This design was run with a modified .lib file in place of the original IHP SG13G2 PDK's. Gate delays, capacitances and power were changed (see the excerpt below), so these are not the results of the original IHP SG13G2. The PDK's .lef, .gds and wire RC files are unchanged.

**src/rtl/bottling_line_ctrl.sv**
```systemverilog
// bottling_line_ctrl: single-bottle fill/seal/QC sequencer with stage watchdogs, batch and reject counters
module bottling_line_ctrl #(
  parameter int FILL_TO    = 64,
  parameter int SEAL_TO    = 32,
  parameter int QC_TO      = 16,
  parameter int BATCH_SIZE = 12,
  parameter int MAX_REJ    = 3,
  parameter int CW         = 8
) (
  input  logic          clk,
  input  logic          reset,
  input  logic          run,
  input  logic          bottle,
  input  logic          level_ok,
  input  logic          seal_done,
  input  logic          qc_pass,
  input  logic          qc_fail,
  input  logic          alarm,
  input  logic          cnt_clr,
  input  logic          fault_clr,
  output logic          motor,
  output logic          valve,
  output logic          seal_en,
  output logic          qc_en,
  output logic          reject_en,
  output logic          batch_done,
  output logic [CW-1:0] accepted_cnt,
  output logic [CW-1:0] rejected_cnt,
  output logic          fault,
  output logic [2:0]    fault_code,
  output logic [2:0]    state_o
);
  localparam int TMAX = (FILL_TO > SEAL_TO) ? ((FILL_TO > QC_TO) ? FILL_TO : QC_TO)
                                            : ((SEAL_TO > QC_TO) ? SEAL_TO : QC_TO);
  localparam int TW = $clog2(TMAX + 1);
  localparam int SW = $clog2(MAX_REJ + 1);
  typedef enum logic [2:0] {
    IDLE = 3'd0, MOVE = 3'd1, FILL = 3'd2, SEAL = 3'd3,
    QC = 3'd4, COUNT = 3'd5, REJECT = 3'd6, FAULT = 3'd7
  } state_t;
  state_t        state_q, state_d;
  logic [TW-1:0] timer_q, timer_d;
  logic [SW-1:0] streak_q, streak_d, streak_inc;
  logic [CW-1:0] acc_q, acc_d, rej_q, rej_d;
  logic [2:0]    code_q, code_d;
  logic          last_in_batch;
  assign streak_inc    = streak_q + 1'b1;
  assign last_in_batch = acc_q == CW'(BATCH_SIZE - 1);
  assign timer_d       = (state_d != state_q) ? '0 : timer_q + 1'b1;
  // state, stage watchdog timer, counters and latched fault cause
  always_ff @(posedge clk or negedge reset) begin
    if (!reset) begin
      state_q  <= IDLE;
      timer_q  <= '0;
      streak_q <= '0;
      acc_q    <= '0;
      rej_q    <= '0;
      code_q   <= '0;
    end else begin
      state_q  <= state_d;
      timer_q  <= timer_d;
      streak_q <= streak_d;
      acc_q    <= acc_d;
      rej_q    <= rej_d;
      code_q   <= code_d;
    end
  end
  // sequencing: stage events win over watchdog expiry, run=0 aborts any active stage
  always_comb begin
    state_d  = state_q;
    streak_d = streak_q;
    acc_d    = acc_q;
    rej_d    = rej_q;
    code_d   = code_q;
    case (state_q)
      IDLE: begin
        state_d = run ? MOVE : IDLE;
        if (!run && cnt_clr) begin
          acc_d = '0;
          rej_d = '0;
        end
      end
      MOVE: state_d = (bottle && !alarm) ? FILL : MOVE;
      FILL: begin
        if (level_ok) state_d = SEAL;
        else if (timer_q == TW'(FILL_TO - 1)) begin
          state_d = FAULT;
          code_d  = 3'd1;
        end
      end
      SEAL: begin
        if (seal_done) state_d = QC;
        else if (timer_q == TW'(SEAL_TO - 1)) begin
          state_d = FAULT;
          code_d  = 3'd2;
        end
      end
      QC: begin
        if (qc_fail) state_d = REJECT;
        else if (qc_pass) state_d = COUNT;
        else if (timer_q == TW'(QC_TO - 1)) begin
          state_d = FAULT;
          code_d  = 3'd3;
        end
      end
      COUNT: begin
        state_d  = MOVE;
        streak_d = '0;
        acc_d    = last_in_batch ? '0 : acc_q + 1'b1;
      end
      REJECT: begin
        rej_d = (&rej_q) ? rej_q : rej_q + 1'b1;
        if (streak_inc == SW'(MAX_REJ)) begin
          streak_d = '0;
          state_d  = FAULT;
          code_d   = 3'd4;
        end else begin
          streak_d = streak_inc;
          state_d  = MOVE;
        end
      end
      FAULT: begin
        if (fault_clr && !run) begin
          state_d = IDLE;
          code_d  = '0;
        end
      end
      default: state_d = IDLE;
    endcase
    if (!run && state_q != IDLE && state_q != FAULT) begin
      state_d = IDLE;
      code_d  = code_q;
    end
  end
  assign motor        = (state_q == MOVE) && !alarm;
  assign valve        = state_q == FILL;
  assign seal_en      = state_q == SEAL;
  assign qc_en        = state_q == QC;
  assign reject_en    = state_q == REJECT;
  assign batch_done   = (state_q == COUNT) && last_in_batch;
  assign fault        = state_q == FAULT;
  assign accepted_cnt = acc_q;
  assign rejected_cnt = rej_q;
  assign fault_code   = code_q;
  assign state_o      = state_q;
endmodule
```
**config.mk**
```make
export PLATFORM = ihp-sg13g2
export DESIGN_NAME = bottling_line_ctrl
export DESIGN_NICKNAME = d
export VERILOG_FILES = /design/src/rtl/bottling_line_ctrl.sv
export SDC_FILE = /design/constraint.sdc
export NUM_CORES = 1
export LEC_CHECK = 0
export BUFFER_PORTS_ARGS = -buffer_cell sg13g2_buf_4
export CELL_PAD_IN_SITES_DETAIL_PLACEMENT = 0
export CELL_PAD_IN_SITES_GLOBAL_PLACEMENT = 1
export CORE_MARGIN = 20
export CORE_UTILIZATION = 45
export CTS_BUF_LIST = sg13g2_buf_4 sg13g2_buf_8
export CTS_CLUSTER_SIZE = 7
export DETAILED_ROUTE_END_ITERATION = 8
export HOLD_SLACK_MARGIN = 0.06
export LIB_FILES = /design/modified/sg13g2_stdcell_typ_1p20V_25C.lib
export MAX_ROUTING_LAYER = Metal4
export PLACE_DENSITY = 0.92
export SYNTH_ARGS = -nofsm -noshare
export SYNTH_HDL_FRONTEND = slang
export SYNTH_SLANG_ARGS = --single-unit
```
**constraint.sdc**
```tcl
create_clock -name clk -period 2.32 [get_ports clk]
set_clock_uncertainty 0.15 [all_clocks]
set_input_delay 0.116 -clock clk [delete_from_list [all_inputs] [get_ports clk]]
set_output_delay 0.116 -clock clk [all_outputs]
set_load 0.005 [all_outputs]
```
**ihp-sg13g2_excerpts/config.mk**
```make
# Some lines of ihp-sg13g2/config.mk
# The design's config.mk overrides what is set with ?=.
export DONT_USE_CELLS += \
sg13g2_lgcp_1 \
sg13g2_sighold \
sg13g2_slgcp_1 \
sg13g2_dfrbp_2
export MIN_ROUTING_LAYER    ?= Metal2
export MAX_ROUTING_LAYER    ?= Metal5
```
**ihp-sg13g2_excerpts/tech.lef**
```lef
# Some lines of ihp-sg13g2/lef/sg13g2_tech.lef
LAYER Metal2
  TYPE ROUTING ;
  DIRECTION VERTICAL ;
  PITCH 0.48 ;
  WIDTH 0.20 ;
END Metal2
LAYER Metal3
  TYPE ROUTING ;
  DIRECTION HORIZONTAL ;
  PITCH 0.42 ;
  WIDTH 0.20 ;
END Metal3
LAYER Metal4
  TYPE ROUTING ;
  DIRECTION VERTICAL ;
  PITCH 0.48 ;
  WIDTH 0.20 ;
END Metal4
LAYER Metal5
  TYPE ROUTING ;
  DIRECTION HORIZONTAL ;
  PITCH 0.42 ;
  WIDTH 0.20 ;
END Metal5
# Some lines of ihp-sg13g2/lef/sg13g2_stdcell.lef
SITE CoreSite
  CLASS CORE ;
  SIZE 0.48 BY 3.78 ;
END CoreSite
```
**ihp-sg13g2_excerpts/setRC.tcl**
```tcl
# Some lines of ihp-sg13g2/setRC.tcl
# Resistance in kohm and capacitance in pF, per um of wire. Final timing uses extracted values instead.
set_layer_rc -layer Metal2 -resistance 2.53519E-03 -capacitance 1.69121E-04
set_layer_rc -layer Metal3 -resistance 1.54329E-03 -capacitance 1.82832E-04
set_layer_rc -layer Metal4 -resistance 6.31424E-04 -capacitance 1.66454E-04
set_layer_rc -layer Metal5 -resistance 6.84051E-04 -capacitance 8.57431E-05
set_wire_rc -signal -resistance 2.07259E-03 -capacitance 1.73072E-04
set_wire_rc -clock -resistance 2.48603E-03 -capacitance 1.44812E-04
```
**ihp-sg13g2_excerpts/modified/cells.lib**
```liberty
/* Modified .lib (not the original IHP SG13G2 values) */
/* Excerpt of the modified library that the flow read. Cells: for some kinds of gate, the type with
   the most total area after synthesis (run 1). Some cells of the worst setup path after layout (run
   1) are included. Some of that path's arcs have their delay table, with only the index points near
   the path's slews and loads. Where several tables fit an arc's edges, the slowest sets its delay;
   tables that set no delay on this path are left out. Further tables are examples, with their first
   few index points only. Other cells, attributes and tables are omitted. */
/* /design/modified/sg13g2_stdcell_typ_1p20V_25C.lib (modified) */
library (sg13g2_stdcell_typ_1p20V_25C) {
  delay_model : table_lookup;
  capacitive_load_unit (1,pf);
  leakage_power_unit : "1pW";
  time_unit : "1ns";
  voltage_unit : "1V";
  input_threshold_pct_fall : 50;
  input_threshold_pct_rise : 50;
  nom_voltage : 1.2;
  output_threshold_pct_fall : 50;
  output_threshold_pct_rise : 50;
  slew_lower_threshold_pct_fall : 20;
  slew_lower_threshold_pct_rise : 20;
  slew_upper_threshold_pct_fall : 80;
  slew_upper_threshold_pct_rise : 80;
  power_lut_template (POWER_7x7ds1) {
    variable_1 : input_transition_time;
    variable_2 : total_output_net_capacitance;
  }
  lu_table_template (TIMING_DELAY_7x7ds1) {
    variable_1 : input_net_transition;
    variable_2 : total_output_net_capacitance;
  }
  power_lut_template (passive_POWER_7x1ds1) {
    variable_1 : input_transition_time;
  }
  cell (sg13g2_a221oi_1) {
    area : 14.5152;
    cell_leakage_power : 206.791;
    pin (Y) {
      direction : "output";
      function : "!((A1*A2)+(B1*B2)+C1)";
      max_capacitance : 0.3;
      timing () {
        related_pin : "B1";
        timing_sense : negative_unate;
        timing_type : combinational;
        when : "(A1 * !A2 * B2 * !C1)";
        cell_rise (TIMING_DELAY_7x7ds1) {
          index_1 ("0.174, 0.3294, 0.6408");
          index_2 ("0.001, 0.0234");
          values ( \
            "0.114685, 0.285053", \
            "0.13765, 0.325847", \
            "0.168046, 0.396527" \
          );
        }
      }
    }
    pin (A1) {
      direction : "input";
      capacitance : 0.00326321;
    }
    pin (A2) {
      direction : "input";
      capacitance : 0.00330272;
    }
    pin (B1) {
      direction : "input";
      capacitance : 0.00321698;
    }
    pin (B2) {
      direction : "input";
      capacitance : 0.00332265;
    }
    pin (C1) {
      direction : "input";
      capacitance : 0.00314149;
    }
  }
  cell (sg13g2_and2_1) {
    area : 9.072;
    cell_leakage_power : 129.353;
    pin (X) {
      direction : "output";
      function : "(A*B)";
      max_capacitance : 0.3;
    }
    pin (A) {
      direction : "input";
      capacitance : 0.00294937;
    }
    pin (B) {
      direction : "input";
      capacitance : 0.0029419;
    }
  }
  cell (sg13g2_and3_1) {
    area : 12.7008;
    pin (X) {
      direction : "output";
      function : "(A*B*C)";
      max_capacitance : 0.3;
      timing () {
        related_pin : "B";
        timing_sense : positive_unate;
        timing_type : combinational;
        cell_rise (TIMING_DELAY_7x7ds1) {
          index_1 ("0.0186, 0.0966, 0.174");
          index_2 ("0.001, 0.0234, 0.039");
          values ( \
            "0.0703644, 0.123946, 0.155261", \
            "0.0921445, 0.146238, 0.177579", \
            "0.108315, 0.16359, 0.195001" \
          );
        }
      }
    }
    pin (A) {
      direction : "input";
      capacitance : 0.00294144;
    }
    pin (B) {
      direction : "input";
      capacitance : 0.00291672;
    }
    pin (C) {
      direction : "input";
      capacitance : 0.00292608;
    }
  }
  cell (sg13g2_buf_1) {
    area : 7.2576;
    pin (X) {
      direction : "output";
      function : "A";
      max_capacitance : 0.3;
      timing () {
        related_pin : "A";
        timing_sense : positive_unate;
        timing_type : combinational;
        cell_rise (TIMING_DELAY_7x7ds1) {
          index_1 ("0.0966, 0.174");
          index_2 ("0.0234, 0.039");
          values ( \
            "0.146243, 0.189017", \
            "0.167363, 0.210056" \
          );
        }
      }
    }
    pin (A) {
      direction : "input";
      capacitance : 0.00196915;
    }
  }
  cell (sg13g2_buf_2) {
    area : 9.072;
    cell_leakage_power : 167.021;
    pin (X) {
      direction : "output";
      function : "A";
      max_capacitance : 0.6;
    }
    pin (A) {
      direction : "input";
      capacitance : 0.00227876;
    }
  }
  cell (sg13g2_dfrbpq_1) {
    area : 48.9888;
    cell_leakage_power : 546.252;
    pin (Q) {
      direction : "output";
      function : "IQ";
      max_capacitance : 0.3;
      timing () {
        related_pin : "CLK";
        timing_sense : non_unate;
        timing_type : rising_edge;
        cell_rise (TIMING_DELAY_7x7ds1) {
          index_1 ("0.0186, 0.0966");
          index_2 ("0.001, 0.0234, 0.039");
          values ( \
            "0.139118, 0.197185, 0.235736", \
            "0.172556, 0.231135, 0.269789" \
          );
        }
      }
    }
    pin (CLK) {
      direction : "input";
      capacitance : 0.00221574;
      internal_power () {
        rise_power (passive_POWER_7x1ds1) {
          index_1 ("0.0186, 0.0966, 0.174");
          values ( \
            "0.012041, 0.0116199, 0.0116487" \
          );
        }
      }
    }
    pin (D) {
      direction : "input";
      capacitance : 0.0011357;
    }
    pin (RESET_B) {
      direction : "input";
      capacitance : 0.00406933;
    }
    ff (IQ,IQN) {
      clear : "RESET_B'";
      clocked_on : "CLK";
      next_state : "D";
    }
  }
  cell (sg13g2_inv_1) {
    area : 5.4432;
    cell_leakage_power : 81.2741;
    pin (Y) {
      direction : "output";
      function : "!(A)";
      max_capacitance : 0.3;
      timing () {
        related_pin : "A";
        timing_sense : negative_unate;
        timing_type : combinational;
        cell_rise (TIMING_DELAY_7x7ds1) {
          index_1 ("0.0186, 0.0966");
          index_2 ("0.001, 0.0234");
          values ( \
            "0.0185082, 0.0764072", \
            "0.0358501, 0.114641" \
          );
        }
      }
    }
    pin (A) {
      direction : "input";
      capacitance : 0.00252336;
    }
  }
  cell (sg13g2_mux2_1) {
    area : 18.144;
    cell_leakage_power : 155.194;
    pin (X) {
      direction : "output";
      function : "(!S*A0)+(S*A1)";
      max_capacitance : 0.3;
      timing () {
        related_pin : "A0";
        timing_sense : positive_unate;
        timing_type : combinational;
        cell_rise (TIMING_DELAY_7x7ds1) {
          index_1 ("0.0186, 0.0966");
          index_2 ("0.001, 0.0234, 0.039");
          values ( \
            "0.0552114, 0.104564, 0.135585", \
            "0.0800298, 0.129615, 0.160704" \
          );
        }
      }
    }
    pin (A0) {
      direction : "input";
      capacitance : 0.00228005;
    }
    pin (A1) {
      direction : "input";
      capacitance : 0.00236538;
    }
    pin (S) {
      direction : "input";
      capacitance : 0.00414125;
    }
  }
  cell (sg13g2_nand2_1) {
    area : 7.2576;
    cell_leakage_power : 78.8082;
    pin (Y) {
      direction : "output";
      function : "!(A*B)";
      max_capacitance : 0.3;
      internal_power () {
        related_pin : "B";
        rise_power (POWER_7x7ds1) {
          index_1 ("0.0186, 0.0966");
          index_2 ("0.001, 0.0234");
          values ( \
            "0.00147698, 0.00158869", \
            "0.00136147, 0.00148561" \
          );
        }
      }
    }
    pin (A) {
      direction : "input";
      capacitance : 0.00303023;
    }
    pin (B) {
      direction : "input";
      capacitance : 0.00312703;
    }
  }
  cell (sg13g2_nand4_1) {
    area : 10.8864;
    pin (Y) {
      direction : "output";
      function : "!(A*B*C*D)";
      max_capacitance : 0.3;
      timing () {
        related_pin : "D";
        timing_sense : negative_unate;
        timing_type : combinational;
        cell_fall (TIMING_DELAY_7x7ds1) {
          index_1 ("0.0186, 0.0966");
          index_2 ("0.0234, 0.039");
          values ( \
            "0.273935, 0.402611", \
            "0.304484, 0.43354" \
          );
        }
      }
    }
    pin (A) {
      direction : "input";
      capacitance : 0.00301458;
    }
    pin (B) {
      direction : "input";
      capacitance : 0.00316086;
    }
    pin (C) {
      direction : "input";
      capacitance : 0.00318052;
    }
    pin (D) {
      direction : "input";
      capacitance : 0.00314931;
    }
  }
  cell (sg13g2_nor2_1) {
    area : 7.2576;
    cell_leakage_power : 60.5342;
    pin (Y) {
      direction : "output";
      function : "!(A+B)";
      max_capacitance : 0.3;
    }
    pin (A) {
      direction : "input";
      capacitance : 0.00237173;
    }
    pin (B) {
      direction : "input";
      capacitance : 0.00227687;
    }
  }
  cell (sg13g2_nor2b_1) {
    area : 9.072;
    pin (Y) {
      direction : "output";
      function : "!(A+!B_N)";
      max_capacitance : 0.3;
      timing () {
        related_pin : "A";
        timing_sense : negative_unate;
        timing_type : combinational;
        cell_fall (TIMING_DELAY_7x7ds1) {
          index_1 ("0.0966, 0.174");
          index_2 ("0.001, 0.0234, 0.039");
          values ( \
            "0.0383405, 0.106611, 0.139982", \
            "0.0484884, 0.137194, 0.176374" \
          );
        }
      }
    }
    pin (A) {
      direction : "input";
      capacitance : 0.00228031;
    }
    pin (B_N) {
      direction : "input";
      capacitance : 0.00176743;
    }
  }
  cell (sg13g2_o21ai_1) {
    area : 9.072;
    cell_leakage_power : 88.648;
    pin (Y) {
      direction : "output";
      function : "!((A1+A2)*B1)";
      max_capacitance : 0.3;
      timing () {
        related_pin : "A1";
        timing_sense : negative_unate;
        timing_type : combinational;
        cell_rise (TIMING_DELAY_7x7ds1) {
          index_1 ("0.0186, 0.0966");
          index_2 ("0.001, 0.0234");
          values ( \
            "0.0735256, 0.24599", \
            "0.104883, 0.281635" \
          );
        }
      }
      internal_power () {
        related_pin : "B1";
        rise_power (POWER_7x7ds1) {
          index_1 ("0.0186, 0.0966");
          index_2 ("0.001, 0.0234, 0.039");
          values ( \
            "0.00148448, 0.00193465, 0.00192797", \
            "0.00135005, 0.00172776, 0.00176192" \
          );
        }
      }
    }
    pin (A1) {
      direction : "input";
      capacitance : 0.00360756;
    }
    pin (A2) {
      direction : "input";
      capacitance : 0.00357444;
    }
    pin (B1) {
      direction : "input";
      capacitance : 0.0034343;
    }
  }
  cell (sg13g2_or2_1) {
    area : 9.072;
    cell_leakage_power : 119.491;
    pin (X) {
      direction : "output";
      function : "(A+B)";
      max_capacitance : 0.3;
      timing () {
        related_pin : "A";
        timing_sense : positive_unate;
        timing_type : combinational;
        cell_rise (TIMING_DELAY_7x7ds1) {
          index_1 ("0.0186, 0.0966");
          index_2 ("0.001, 0.0234");
          values ( \
            "0.054112, 0.117447", \
            "0.0897892, 0.153627" \
          );
        }
      }
    }
    pin (A) {
      direction : "input";
      capacitance : 0.00261688;
    }
    pin (B) {
      direction : "input";
      capacitance : 0.00243495;
    }
  }
  cell (sg13g2_xnor2_1) {
    area : 14.5152;
    cell_leakage_power : 173.343;
    pin (Y) {
      direction : "output";
      function : "!(A^B)";
      max_capacitance : 0.3;
      timing () {
        related_pin : "A";
        timing_sense : non_unate;
        timing_type : combinational;
        cell_rise (TIMING_DELAY_7x7ds1) {
          index_1 ("0.0186, 0.0966");
          index_2 ("0.001, 0.0234, 0.039");
          values ( \
            "0.0598357, 0.205057, 0.303982", \
            "0.0901316, 0.240441, 0.339767" \
          );
        }
      }
    }
    pin (A) {
      direction : "input";
      capacitance : 0.00550935;
    }
    pin (B) {
      direction : "input";
      capacitance : 0.00498654;
    }
  }
}
```
Results with the modified .lib:
# Yosys cells after proc, flatten, opt, wreduce, memory -nomap -nowiden
# Index checks and enable logic that the tools add are counted.
[classes] bitwise_logic=1 mux=31 eq_ne=25 n_addsub=4 reduce_logical=19
[op_table] op="$mux W3" n=19
[op_table] op="$pmux W8 S2" n=2
[op_table] op="$mux W8" n=3
[op_table] op="$pmux W3 S8" n=1
[op_table] op="$add A8 B1 Y8 const B" n=2
[op_table] op="$pmux W3 S5" n=1
[op_table] op="$eq A3 B3 Y1 const B" n=4
[op_table] op="$ne A2 B2 Y1 const B" n=6
[op_table] op="$reduce_and A11 Y1" n=1
[op_table] op="$ne A2 B1 Y1 const B" n=5
[op_table] op="$eq A8 B4 Y1 const B" n=1
[op_table] op="$reduce_and A8 Y1" n=1
[op_table] op="$add A7 B1 Y7 const B" n=1
[op_table] op="$eq A7 B4 Y1 const B" n=1
[op_table] op="$eq A7 B5 Y1 const B" n=1
[op_table] op="$eq A7 B6 Y1 const B" n=1
[op_table] op="$logic_and A1 B1 Y1" n=7
[op_table] op="$mux W7" n=1
[op_table] op="$eq A3 B2 Y1 const B" n=2
[op_table] op="$reduce_bool A2 Y1" n=3
[op_table] op="$reduce_bool A5 Y1" n=1
[op_table] op="$mux W2" n=2
[op_table] op="$pmux W2 S2" n=1
[op_table] op="$eq A3 B1 Y1 const B" n=1
[op_table] op="11 further kinds" n=12
[word_totals] inputBits=11 ff_bits=31 out_inout_bits=29

# Depth between registers and ports, before layout
# Gate-level depths: netlist (run 1).
[depth] depth_word=8 depth_mapped=8

# Least setup slack after synthesis (run 1)
# OpenSTA, ideal clock, no wires.
[synth_timing] kind="reg2reg" startpoint="register timer_q[1]" endpoint="register code_q[0] (netlist: fault_code[0])" setup_slack_ps=1034 period_less_slack_ps=1286 arrival_time_ps=1034 stages_incl_launch_ff=6 required_ps=2068 setup_ps=102 path_buffers=0 cell_sequence="dfrbpq_1 > nand4_1 > or4_1 > a221oi_1 > nand4_1 > mux2_1"
[synth_between] elab_chain_len=3 elab_cells_between_ends=7 classes_between="6 x eq/ne; 1 x reduce/logical"
[synth_lines] item="start, declared" line_no="42" rtl="logic [TW-1:0] timer_q, timer_d;"
[synth_lines] item="start signal, assigned" line_no="61" rtl="timer_q <= timer_d;"
[synth_lines] item="$eq A7 B4 Y1, or another cell as far along" line_no="101" rtl="else if (timer_q == TW'(QC_TO - 1)) begin"
[synth_lines] item="$ne A2 B1 Y1 (no source line)"
[synth_lines] item="$reduce_and A11 Y1 (no source line) (*)"
[synth_lines] item="end signal, assigned" line_no="65" rtl="code_q <= code_d;"
[synth_lines] item="end, declared" line_no="45" rtl="logic [2:0] code_q, code_d;"
# Mark *: on every way between the ends. The rest lies on a longest branch, timed or not.
# A chain may end at the register's enable or synchronous reset.

# Worst setup path in the final report (run 1)
[layout_timing] startpoint="register state_q[2] (netlist: state_o[2])" endpoint="register timer_q[5]"
[layout_between] elab_chain_len=7 elab_cells_between_ends=24 classes_between="9 x eq/ne; 11 x mux; 4 x reduce/logical"
[layout_lines] item="start, declared" line_no="41" rtl="state_t state_q, state_d;"
[layout_lines] item="start signal, assigned" line_no="60" rtl="state_q <= state_d;"
[layout_lines] item="$mux W3" line_no="101"
[layout_lines] item="$mux W3" line_no="100" rtl="else if (qc_pass) state_d = COUNT;"
[layout_lines] item="$mux W3" line_no="99" rtl="if (qc_fail) state_d = REJECT;"
[layout_lines] item="$pmux W3 S8" line_no="75" rtl="case (state_q)"
[layout_lines] item="$mux W3" line_no="130" rtl="if (!run && state_q != IDLE && state_q != FAULT) begin"
[layout_lines] item="$ne A3 B3 Y1 (*)" line_no="49" rtl="assign timer_d = (state_d != state_q) ? '0 : timer_q + 1'b1;"
[layout_lines] item="$mux W7 (*)" line_no="49"
[layout_lines] item="net timer_d[5]" line_no="42"
# Mark *: on every way through the listed nets, which the timed path passes. The rest lies on a longest branch.

# Cells and area after synthesis (run 1), for the excerpt's cell types
[synth_cell_usage] cell="dfrbpq_1" n=31 total_area_um2=1518.7
[synth_cell_usage] cell="o21ai_1" n=32 total_area_um2=290.3
[synth_cell_usage] cell="nand2_1" n=23 total_area_um2=166.9
[synth_cell_usage] cell="a221oi_1" n=10 total_area_um2=145.2
[synth_cell_usage] cell="nand4_1" n=13 total_area_um2=141.5
[synth_cell_usage] cell="nor2_1" n=15 total_area_um2=108.9
[synth_cell_usage] cell="nor2b_1" n=12 total_area_um2=108.9
[synth_cell_usage] cell="mux2_1" n=5 total_area_um2=90.7
[synth_cell_usage] cell="and2_1" n=8 total_area_um2=72.6
[synth_cell_usage] cell="xnor2_1" n=5 total_area_um2=72.6
[synth_cell_usage] cell="inv_1" n=12 total_area_um2=65.3
[synth_cell_usage] cell="buf_2" n=5 total_area_um2=45.4
[synth_cell_usage] cell="buf_1" n=5 total_area_um2=36.3
[synth_cell_usage] cell="and3_1" n=2 total_area_um2=25.4
[synth_cell_usage] cell="or2_1" n=2 total_area_um2=18.1
[synth_cell_usage] cell="other types (15)" n=71 total_area_um2=745.5
[synth_cell_usage] cell="all cells" n=251 total_area_um2=3652.2

# Cell delays on the worst setup path of the routed design (run 1)
# Extracted parasitics: loads include the wires, and delays are computed at the effective capacitance, not at the whole load.
[layout_path_start] kind="reg2reg" launch_clock_arrival_ns=0.2113
[layout_arcs] cell="dfrbpq_1" pins="CLK->Q" edge_in_out="rise->rise" input_wire_delay_ns=0.0000 input_slew_ns=0.0367 fanout=6 output_load_pF=0.0261 cell_delay_ns=0.2116
[layout_arcs] cell="buf_1" pins="A->X" edge_in_out="rise->rise" input_wire_delay_ns=0.0003 input_slew_ns=0.0995 fanout=8 output_load_pF=0.0304 cell_delay_ns=0.1658
[layout_arcs] cell="buf_1" pins="A->X" edge_in_out="rise->rise" input_wire_delay_ns=0.0004 input_slew_ns=0.1271 fanout=8 output_load_pF=0.0343 cell_delay_ns=0.1841
[layout_arcs] cell="nor2b_1" pins="A->Y" edge_in_out="rise->fall" input_wire_delay_ns=0.0008 input_slew_ns=0.1429 fanout=1 output_load_pF=0.0035 cell_delay_ns=0.0533
[layout_arcs] cell="a22oi_1" pins="B1->Y" edge_in_out="fall->rise" input_wire_delay_ns=0.0000 input_slew_ns=0.0357 fanout=2 output_load_pF=0.0088 cell_delay_ns=0.0890
[layout_arcs] cell="and3_1" pins="B->X" edge_in_out="rise->rise" input_wire_delay_ns=0.0001 input_slew_ns=0.0893 fanout=2 output_load_pF=0.0107 cell_delay_ns=0.1134
[layout_arcs] cell="nand4_1" pins="D->Y" edge_in_out="rise->fall" input_wire_delay_ns=0.0001 input_slew_ns=0.0426 fanout=7 output_load_pF=0.0359 cell_delay_ns=0.3861
[layout_arcs] cell="a221oi_1" pins="B1->Y" edge_in_out="fall->rise" input_wire_delay_ns=0.0004 input_slew_ns=0.4337 fanout=1 output_load_pF=0.0053 cell_delay_ns=0.1865
[layout_path_end] arrival_time_ns=1.6032 required_ns=2.2497 setup_slack_ns=0.6464

Results with the modified .lib:
==> flow_summary.ini, run 1 <==
[run_status]
status = finished, final reports clean

[min_path]
hold_class = in2reg
worstHoldPathCells = 5

[power]
vdd_drop_max_v = 0.00305
pwr_density_cell_nw_per_um2 = 413
power.total_w = 0.00182
leakagePower_nw = 248

[clock_tree]
clock_sinks = 31
htreeDepth = 3
cts_made_buffers = 9
cts_tree = built
clk_path_buf_depth = 2
ctsRootBufferMaster = buf_4
clk_pin_slew_ps = 40
clk_latency_ps = 210

[worst_setup_path]
worstPathRequired_ps = 2250
start_kind = flip-flop
cp_max_fo = 8
path_cells = buf_1, buf_1, nor2b_1, a22oi_1, and3_1, nand4_1, a221oi_1
r2r_cells = 7
cp_slowest_cell = nand4_1
cpPeakStageDelay_ps = 390
crit_path_frequent_cell = buf_1
end_kind = flip-flop
crit_arrival_ps = 1600
critPathKind = reg2reg

[placed_design]
dp_hpwl_um = 5910
io_buffers = 39
gpl.final_weighted_congestion = 0.653

[yosys]
ys_seq_elements = 31
syn_area_um2 = 3650
seq_area_frac_synth = 0.416
netlist_instances = 251
ys_types = 30
avgSynthCellArea_um2 = 14.6
synthFlopType = dfrbpq_1
syn_nets = 262
ys_warn_count = 1

[sta]
period_minus_slack_ps = 1670
hold_slack_ps = 71.9
fmax_ghz = 0.598
drv_fanout = 0
setup_viol = 0
rsz0062_at_grt = false
post-route-period-util = 0.721
worstMarginPinSlew_ps = 434
tns_ps = 0
maxSlewHeadroom = 0.827
drv_slew = 0
hold_violations = 0

[finish]
diodes = 0
syn2layout_area_growth_pct = 20.5
postLayoutCoreUtil = 0.564
drive_above_1_share = 0.160
nets = 319

[drt]
drtIter0Drc = 72
first_pass_iters = 4
postRouteAntennaNets = 0
drcViolationCount = 0
dr_total_vias = 1973
avgViaCountPerCell = 6.43
post_drt_wl_per_cell_um = 24.7
drt-total-wl_um = 7580

[floorplan]
ios = 40
taps = 0
die_area_um2 = 16900
core_area_um2 = 7800
fp.dieW_um = 130
fp.dieH_um = 130
start_util = 0.468
row_count = 23

[flow_run]
drv_cap = 0

[global_routing]
antenna_found_initial = 0
grt_pass1_vias = 1986
grt.total_usage = 0.0900
grt_overflow = 0
grt_first_pass_wirelength_um = 12300
grt_max_degree = 9
-- final cells by class --
cell class,instances,area (um^2)
Fill cell,434,3400
Clock buffer,9,131
Sequential cell,31,1520
Timing Repair Buffer,58,731
Clock inverter,1,5.44
Multi-Input combinational cell,195,1940
Inverter,13,72.6
-- power breakdown --
| group | total (W) | switching [W] | internal [W] |
|---|---|---|---|
| Clock | 0.000275 | 0.000114 | 0.000161 |
| Sequential | 0.000983 | 0.0000668 | 0.000916 |
| Combinational | 0.000560 | 0.000304 | 0.000256 |
-- logic make-up after synthesis --
kind of cell	after synthesis	synth area share
AND/OR/NAND/NOR	115	0.286
AO/OA/AOI/OAI	67	0.189
flip-flops	31	0.416
buffers and inverters	25	0.0527
XOR/XNOR	8	0.0318
multiplexers	5	0.0248
-- worst paths after layout --
path                               startpoint              end  slack [ps]
worst min register to register  fault_code[1]    fault_code[1]         110
worst min-delay path                  qc_fail       state_o[0]          70
worst max register to register     state_o[2]       timer_q[5]         650
min in group asynchronous               reset       state_o[0]         290
max in group asynchronous               reset  accepted_cnt[2]        1490
worst max-delay path               state_o[2]       timer_q[5]         650
-- flip-flops by register name, indices dropped and copies added, names as in the netlist --
| name | cells |
|---|---|
| accepted_cnt | 8 |
| fault_code | 3 |
| rejected_cnt | 8 |
| state_o | 3 |
| streak_q | 2 |
| timer_q | 7 |
-- layer usage --
layer	wire length, um	vias up	GRT usage
Metal1	-	1045	-
Metal2	3970	883	0.161
Metal5	0	-	-
Metal4	164	0	0.00277
Metal3	3450	45	0.102
-- cell usage after synthesis, types with 2 or more instances --
cell type  instances  area share
dfrbpq_1          31        0.42
inv_1             12       0.018
nand2b_1           9       0.022
o21ai_1           32       0.079
nor2b_1           12       0.030
nor2_1            15       0.030
nand3_1           13       0.032
mux2_1             5       0.025
a21oi_1           14       0.035
a221oi_1          10       0.040
buf_1              5      0.0099
or2_1              2      0.0050
xor2_1             3       0.012
a22oi_1            6       0.018
and3_1             2      0.0070
and4_1             3       0.012
xnor2_1            5       0.020
nor4_1             3      0.0089
nor3_1             8       0.020
and2_1             8       0.020
nand2_1           23       0.046
nand4_1           13       0.039
a21o_1             5       0.017
nand3b_1           2      0.0070
buf_2              5       0.012
-- cell usage in the layout (no fill, tap or decap) --
cell type	synthesis	final
buf_4	1	48
o21ai_1	32	32
dfrbpq_1	31	31
nand2_1	23	23
buf_1	5	16
nor2_1	15	15
a21oi_1	14	14
inv_1	12	13
nand4_1	13	13
nand3_1	13	13
nor2b_1	12	12
a221oi_1	10	10
nand2b_1	9	9
and2_1	8	8
nor3_1	8	8
a22oi_1	6	6
a21o_1	5	5
xnor2_1	5	5
mux2_1	5	5
and4_1	3	3
xor2_1	3	3
nor4_1	3	3
dlygate4sd3_1	0	3
and3_1	2	2
or2_1	2	2
nand3b_1	2	2
inv_2	1	1
or3_1	1	1
or4_1	1	1
-- per-stage QoR --
step / cells / worst slack [ps] / area [um^2]
floorplan: 251 / 1030 / 3650
global placement: 294 / 790 / 4210
detailed placement: 294 / 688 / 4210
CTS: 307 / 676 / 4400
global route: 307 / 580 / 4400
finish: 307 / 646 / 4400
-- critical path: cells and delay by family, from the launching register on --
family / cells / cell delay, ps
compound gates: 2 / 280
buf+inv: 2 / 350
simple gates: 3 / 550
flops: 1 / 210
-- timing repair --
item                      4_1_cts  5_1_grt
setup buffers                   0        0
hold buffers                    3        0
hold endpoints to repair        5        0
gates resized for setup         0        0
(Power assumes the default switching activity.)
==> inputs of run 2 (changes only) <==
Settings changed: CORE_UTILIZATION 45 to 41, PLACE_DENSITY 0.92 to 0.89.
Clock period 2.32 ns to 1.5 ns, I/O delays scaled along.
Results with the modified .lib:
==> flow_summary.ini, run 2 (same netlist as run 1, synthesis figures left out) <==
[run_status]
status = finished, final reports clean

[global_routing]
grt_pass1_vias = 2028
grt_max_degree = 9
grt_overflow = 0
grt_first_pass_wirelength_um = 12600
grt.total_usage = 0.0873
antenna_found_initial = 0

[worst_setup_path]
end_kind = flip-flop
critPathKind = reg2reg
regToRegSetupSlack_ps = 60
r2r_cells = 7
crit_arrival_ps = 1400
r2r-start = state_o[2]
worstPathRequired_ps = 1460
reg2reg_to = state_o[2]
cp-startpoint = state_o[2]
start_kind = flip-flop
cp_max_fo = 8

[finish]
drive_above_1_share = 0.185
syn2layout_area_growth_pct = 24.5
fill_cells = 494
diodes = 0
nets = 331
final_common_cell = buf_4
final_cell_mix = buf_4, o21ai_1, dfrbpq_1
fin_cells = 319

[placed_design]
pre_cts_ws_ps = 72.3
io_buffers = 39
dp_hpwl_um = 6210
gpl.final_weighted_congestion = 0.588
dp.cells = 302

[sta]
fin_ws_ps = 62.8
tns_ps = 0
hold_slack_ps = 78.6
rsz0062_at_grt = false
maxSlewHeadroom = 0.898
drv_fanout = 0
drv_slew = 0
worstMarginPinSlew_ps = 256
period_minus_slack_ps = 1440
hold_violations = 0
fmax_ghz = 0.696
post-route-period-util = 0.958
setup_viol = 0

[drt]
wl_metal2_um = 4190
dr_wl_metal3_um = 3510
first_pass_iters = 4
avgViaCountPerCell = 6.39
post_drt_wl_per_cell_um = 25.1
drt-total-wl_um = 8020
drcViolationCount = 0
postRouteAntennaNets = 0
dr_total_vias = 2039
metal4_length_um = 317
drtIter0Drc = 100

[clock_tree]
clk_path_buf_depth = 2
clock_sinks = 31
cts_made_buffers = 9
clk_latency_ps = 210
ctsRootBufferMaster = buf_4
clk_pin_slew_ps = 40
cts_tree = built
htreeDepth = 3

[floorplan]
fp.dieW_um = 134
row_count = 24
fp.dieH_um = 134
start_util = 0.428
ios = 40
core_area_um2 = 8530
die_area_um2 = 18100
taps = 0

[power]
vdd_drop_max_v = 0.00481
leakagePower_nw = 289
pwr_density_cell_nw_per_um2 = 636

[min_path]
hp-start = seal_done
worstHoldPathCells = 4
min_to = state_o[1]
hold_class = in2reg

[flow_run]
drv_cap = 0
[run 2: timing repair]
action | 4_1_cts | 5_1_grt
resized for setup | 0 | 3
setup buffers | 0 | 1
setup endpoints to repair | 0 | 8
hold buffers | 6 | 0
endpoints found under the hold margin | 13 | 0
[run 2: how the worst max path moves through the flow]
stage / endpoint / slack, ps / cells after the start
after floorplan: fault_code[0] / 210 / 5
after global placement: timer_q[4] / 140 / 6
after detailed placement: timer_q[0] / 70 / 6
after CTS: timer_q[0] / 30 / 7
after global routing: state_o[2] / 30 / 7
final: state_o[2] / 60 / 7
[run 2: power by group]
part	total [W]	internal (W)	switching (W)
clock	0.000419	0.000249	0.000170
combinational	0.000948	0.000454	0.000493
sequential	0.00153	0.00142	0.000110
total	0.00289	0.00212	0.000772
[run 2: layer usage]
| layer | part of all wire | GRT usage | vias to the layer above |
|---|---|---|---|
| Metal1 | - | - | 1068 |
| Metal2 | 0.52 | 0.164 | 916 |
| Metal3 | 0.44 | 0.0928 | 55 |
| Metal4 | 0.040 | 0.00319 | 0 |
| Metal5 | 0 | - | - |
[run 2: critical path, stage by stage, from the launching register on]
cell           delay, ps
dfrbpq_1             220
buf_2                150
buf_2                130
nor2b_1               50
and2_1                90
a221oi_1             130
a21oi_1               70
dlygate4sd3_1        360
[run 2: layout make-up]
class / count / area, um^2 / share of cell area
sequential: 31 / 1520 / 0.334
timing repair buffer: 70 / 858 / 0.189
clock buffer: 9 / 131 / 0.0287
clock inverter: 1 / 5.44 / 0.00120
multi-input combinational: 195 / 1960 / 0.431
inverter: 13 / 72.6 / 0.0160
[run 2: stage by stage]
step	utilization	power [W]	instance area (um^2)
6_report	0.533	0.00289	4550
5_1_grt	0.533	0.00303	4550
4_1_cts	0.529	0.00287	4520
3_5_place_dp	0.502	0.00243	4280
3_3_place_gp	0.502	0.00241	4280
2_1_floorplan	-	0.00208	3650
==> inputs of run 3 (changes only) <==
Settings changed: CELL_PAD_IN_SITES_DETAIL_PLACEMENT 0 to unset, CELL_PAD_IN_SITES_GLOBAL_PLACEMENT 1 to unset, CORE_MARGIN 20 to 30, CORE_UTILIZATION 41 to 45, PLACE_DENSITY 0.89 to 0.77.
Results with the modified .lib:
==> flow_summary.ini, run 3 (same netlist as run 1, synthesis figures left out) <==
[run_status]
status = finished, final reports clean

[clock_tree]
ctsRootBufferMaster = buf_4
clock_sinks = 31
clk_path_buf_depth = 2
cts_tree = built
cts_made_buffers = 9
htreeDepth = 3
cts_setup_buffers = 0
clk_pin_slew_ps = 40
clk_latency_ps = 210

[finish]
diodes = 0
final_cell_mix = buf_4, o21ai_1, dfrbpq_1
drive_above_1_share = 0.162
postLayoutCoreUtil = 0.574
syn2layout_area_growth_pct = 22.7
final_common_cell = buf_4
nets = 327

[worst_setup_path]
critPathKind = reg2reg
regToRegSetupSlack_ps = 70
path_cells = buf_2, inv_2, nor3_1, buf_1, nand2_1, a21oi_1, dlygate4sd3_1
r2r_cells = 7
cp_slowest_cell = dlygate4sd3_1
cp_max_fo = 8
end_kind = flip-flop
reg2reg_to = state_o[2]
crit_arrival_ps = 1380
r2r-start = state_o[1]
start_kind = flip-flop
worst-path-buf-inv = 4
crit_family = buffers and inverters
worstPathRequired_ps = 1450
cpPeakStageDelay_ps = 380

[power]
vdd_drop_max_v = 0.00368
leakagePower_nw = 241
pwr_density_cell_nw_per_um2 = 635
power.total_w = 0.00285

[global_routing]
grt_max_degree = 9
grt_first_pass_wirelength_um = 12100
antenna_found_initial = 0
grt.total_usage = 0.0678
grt_overflow = 0
grt_pass1_vias = 1910

[floorplan]
row_count = 23
start_util = 0.468
ios = 40
core_area_um2 = 7800
fp.dieW_um = 150
taps = 0
die_area_um2 = 22500
fp.dieH_um = 150

[min_path]
hp-start = run
worstHoldPathCells = 5
min_to = rejected_cnt[7]
hold_class = in2reg

[sta]
maxSlewHeadroom = 0.878
fin_ws_ps = 71.3
rsz0062_at_grt = false
tns_ps = 0
setup_viol = 0
worstMarginPinSlew_ps = 305
drv_fanout = 0
fmax_ghz = 0.700
drv_slew = 0
period_minus_slack_ps = 1430
post-route-period-util = 0.952
hold_slack_ps = 81.6
hold_violations = 0

[placed_design]
gpl.final_weighted_congestion = 0.598
io_buffers = 39
dp_hpwl_um = 6240
pre_cts_ws_ps = 176

[drt]
drcViolationCount = 0
dr_total_vias = 2040
first_pass_iters = 4
drt-total-wl_um = 7980
post_drt_wl_per_cell_um = 25.3
postRouteAntennaNets = 0
avgViaCountPerCell = 6.48
drtIter0Drc = 123

[flow_run]
drv_cap = 0
[run 3: cell types whose count changed in the layout (fill, tap and decap cells not counted)]
cell,delta
a21oi_1,+1
dlygate4sd3_1,-1
inv_1,-1
buf_2,-6
nor3_1,+2
inv_2,+1
nor3_2,-2
a21oi_2,-1
buf_1,+3
[run 3: layout make-up]
class                           instances  area [um^2]
Sequential cell                        31         1520
Timing Repair Buffer                   66          809
Multi-Input combinational cell        195         1940
Clock inverter                          1         5.44
Inverter                               13         74.4
Fill cell                             444         3320
Clock buffer                            9          131
[run 3: stage by stage]
stage                     instance area [um^2]  std cells
after global routing                      4480        315
after global placement                    4260        300
after floorplan                           3650        251
after detailed placement                  4260        300
after CTS                                 4480        315
final                                     4480        315
[run 3: worst max-delay path by stage]
stage,start,endpoint,cells after the start
global route,state_o[1],state_o[2],7
CTS,state_o[1],state_o[2],7
finish,state_o[1],state_o[2],7
global placement,state_o[0],timer_q[4],7
detailed placement,timer_q[0],fault_code[1],6
floorplan,timer_q[1],fault_code[0],5
[run 3: where the power goes]
part           internal, W  switching [W]
Sequential         0.00142       0.000109
Combinational     0.000424       0.000476
Clock             0.000249       0.000169
[run 3: layer usage]
| metal | part of all wire | vias up | track usage | routed length [um] |
|---|---|---|---|---|
| Metal4 | 0.025 | 0 | 0 | 203 |
| Metal1 | - | 1059 | - | - |
| Metal3 | 0.43 | 49 | 0.0730 | 3440 |
| Metal5 | 0 | - | - | 0 |
| Metal2 | 0.54 | 932 | 0.129 | 4340 |
[run 3: worst min-delay path: cells and delay by family]
kind | cells | cell delay [ps]
compound gates | 1 | 40
buf+inv | 1 | 90
simple gates | 3 | 180
[run 3: repair_timing]
item                                    in CTS  in global routing
endpoints found under the hold margin        7                  0
hold buffers                                 5                  0
gates resized for setup                      0                  1
endpoints found under the setup margin       0                  1
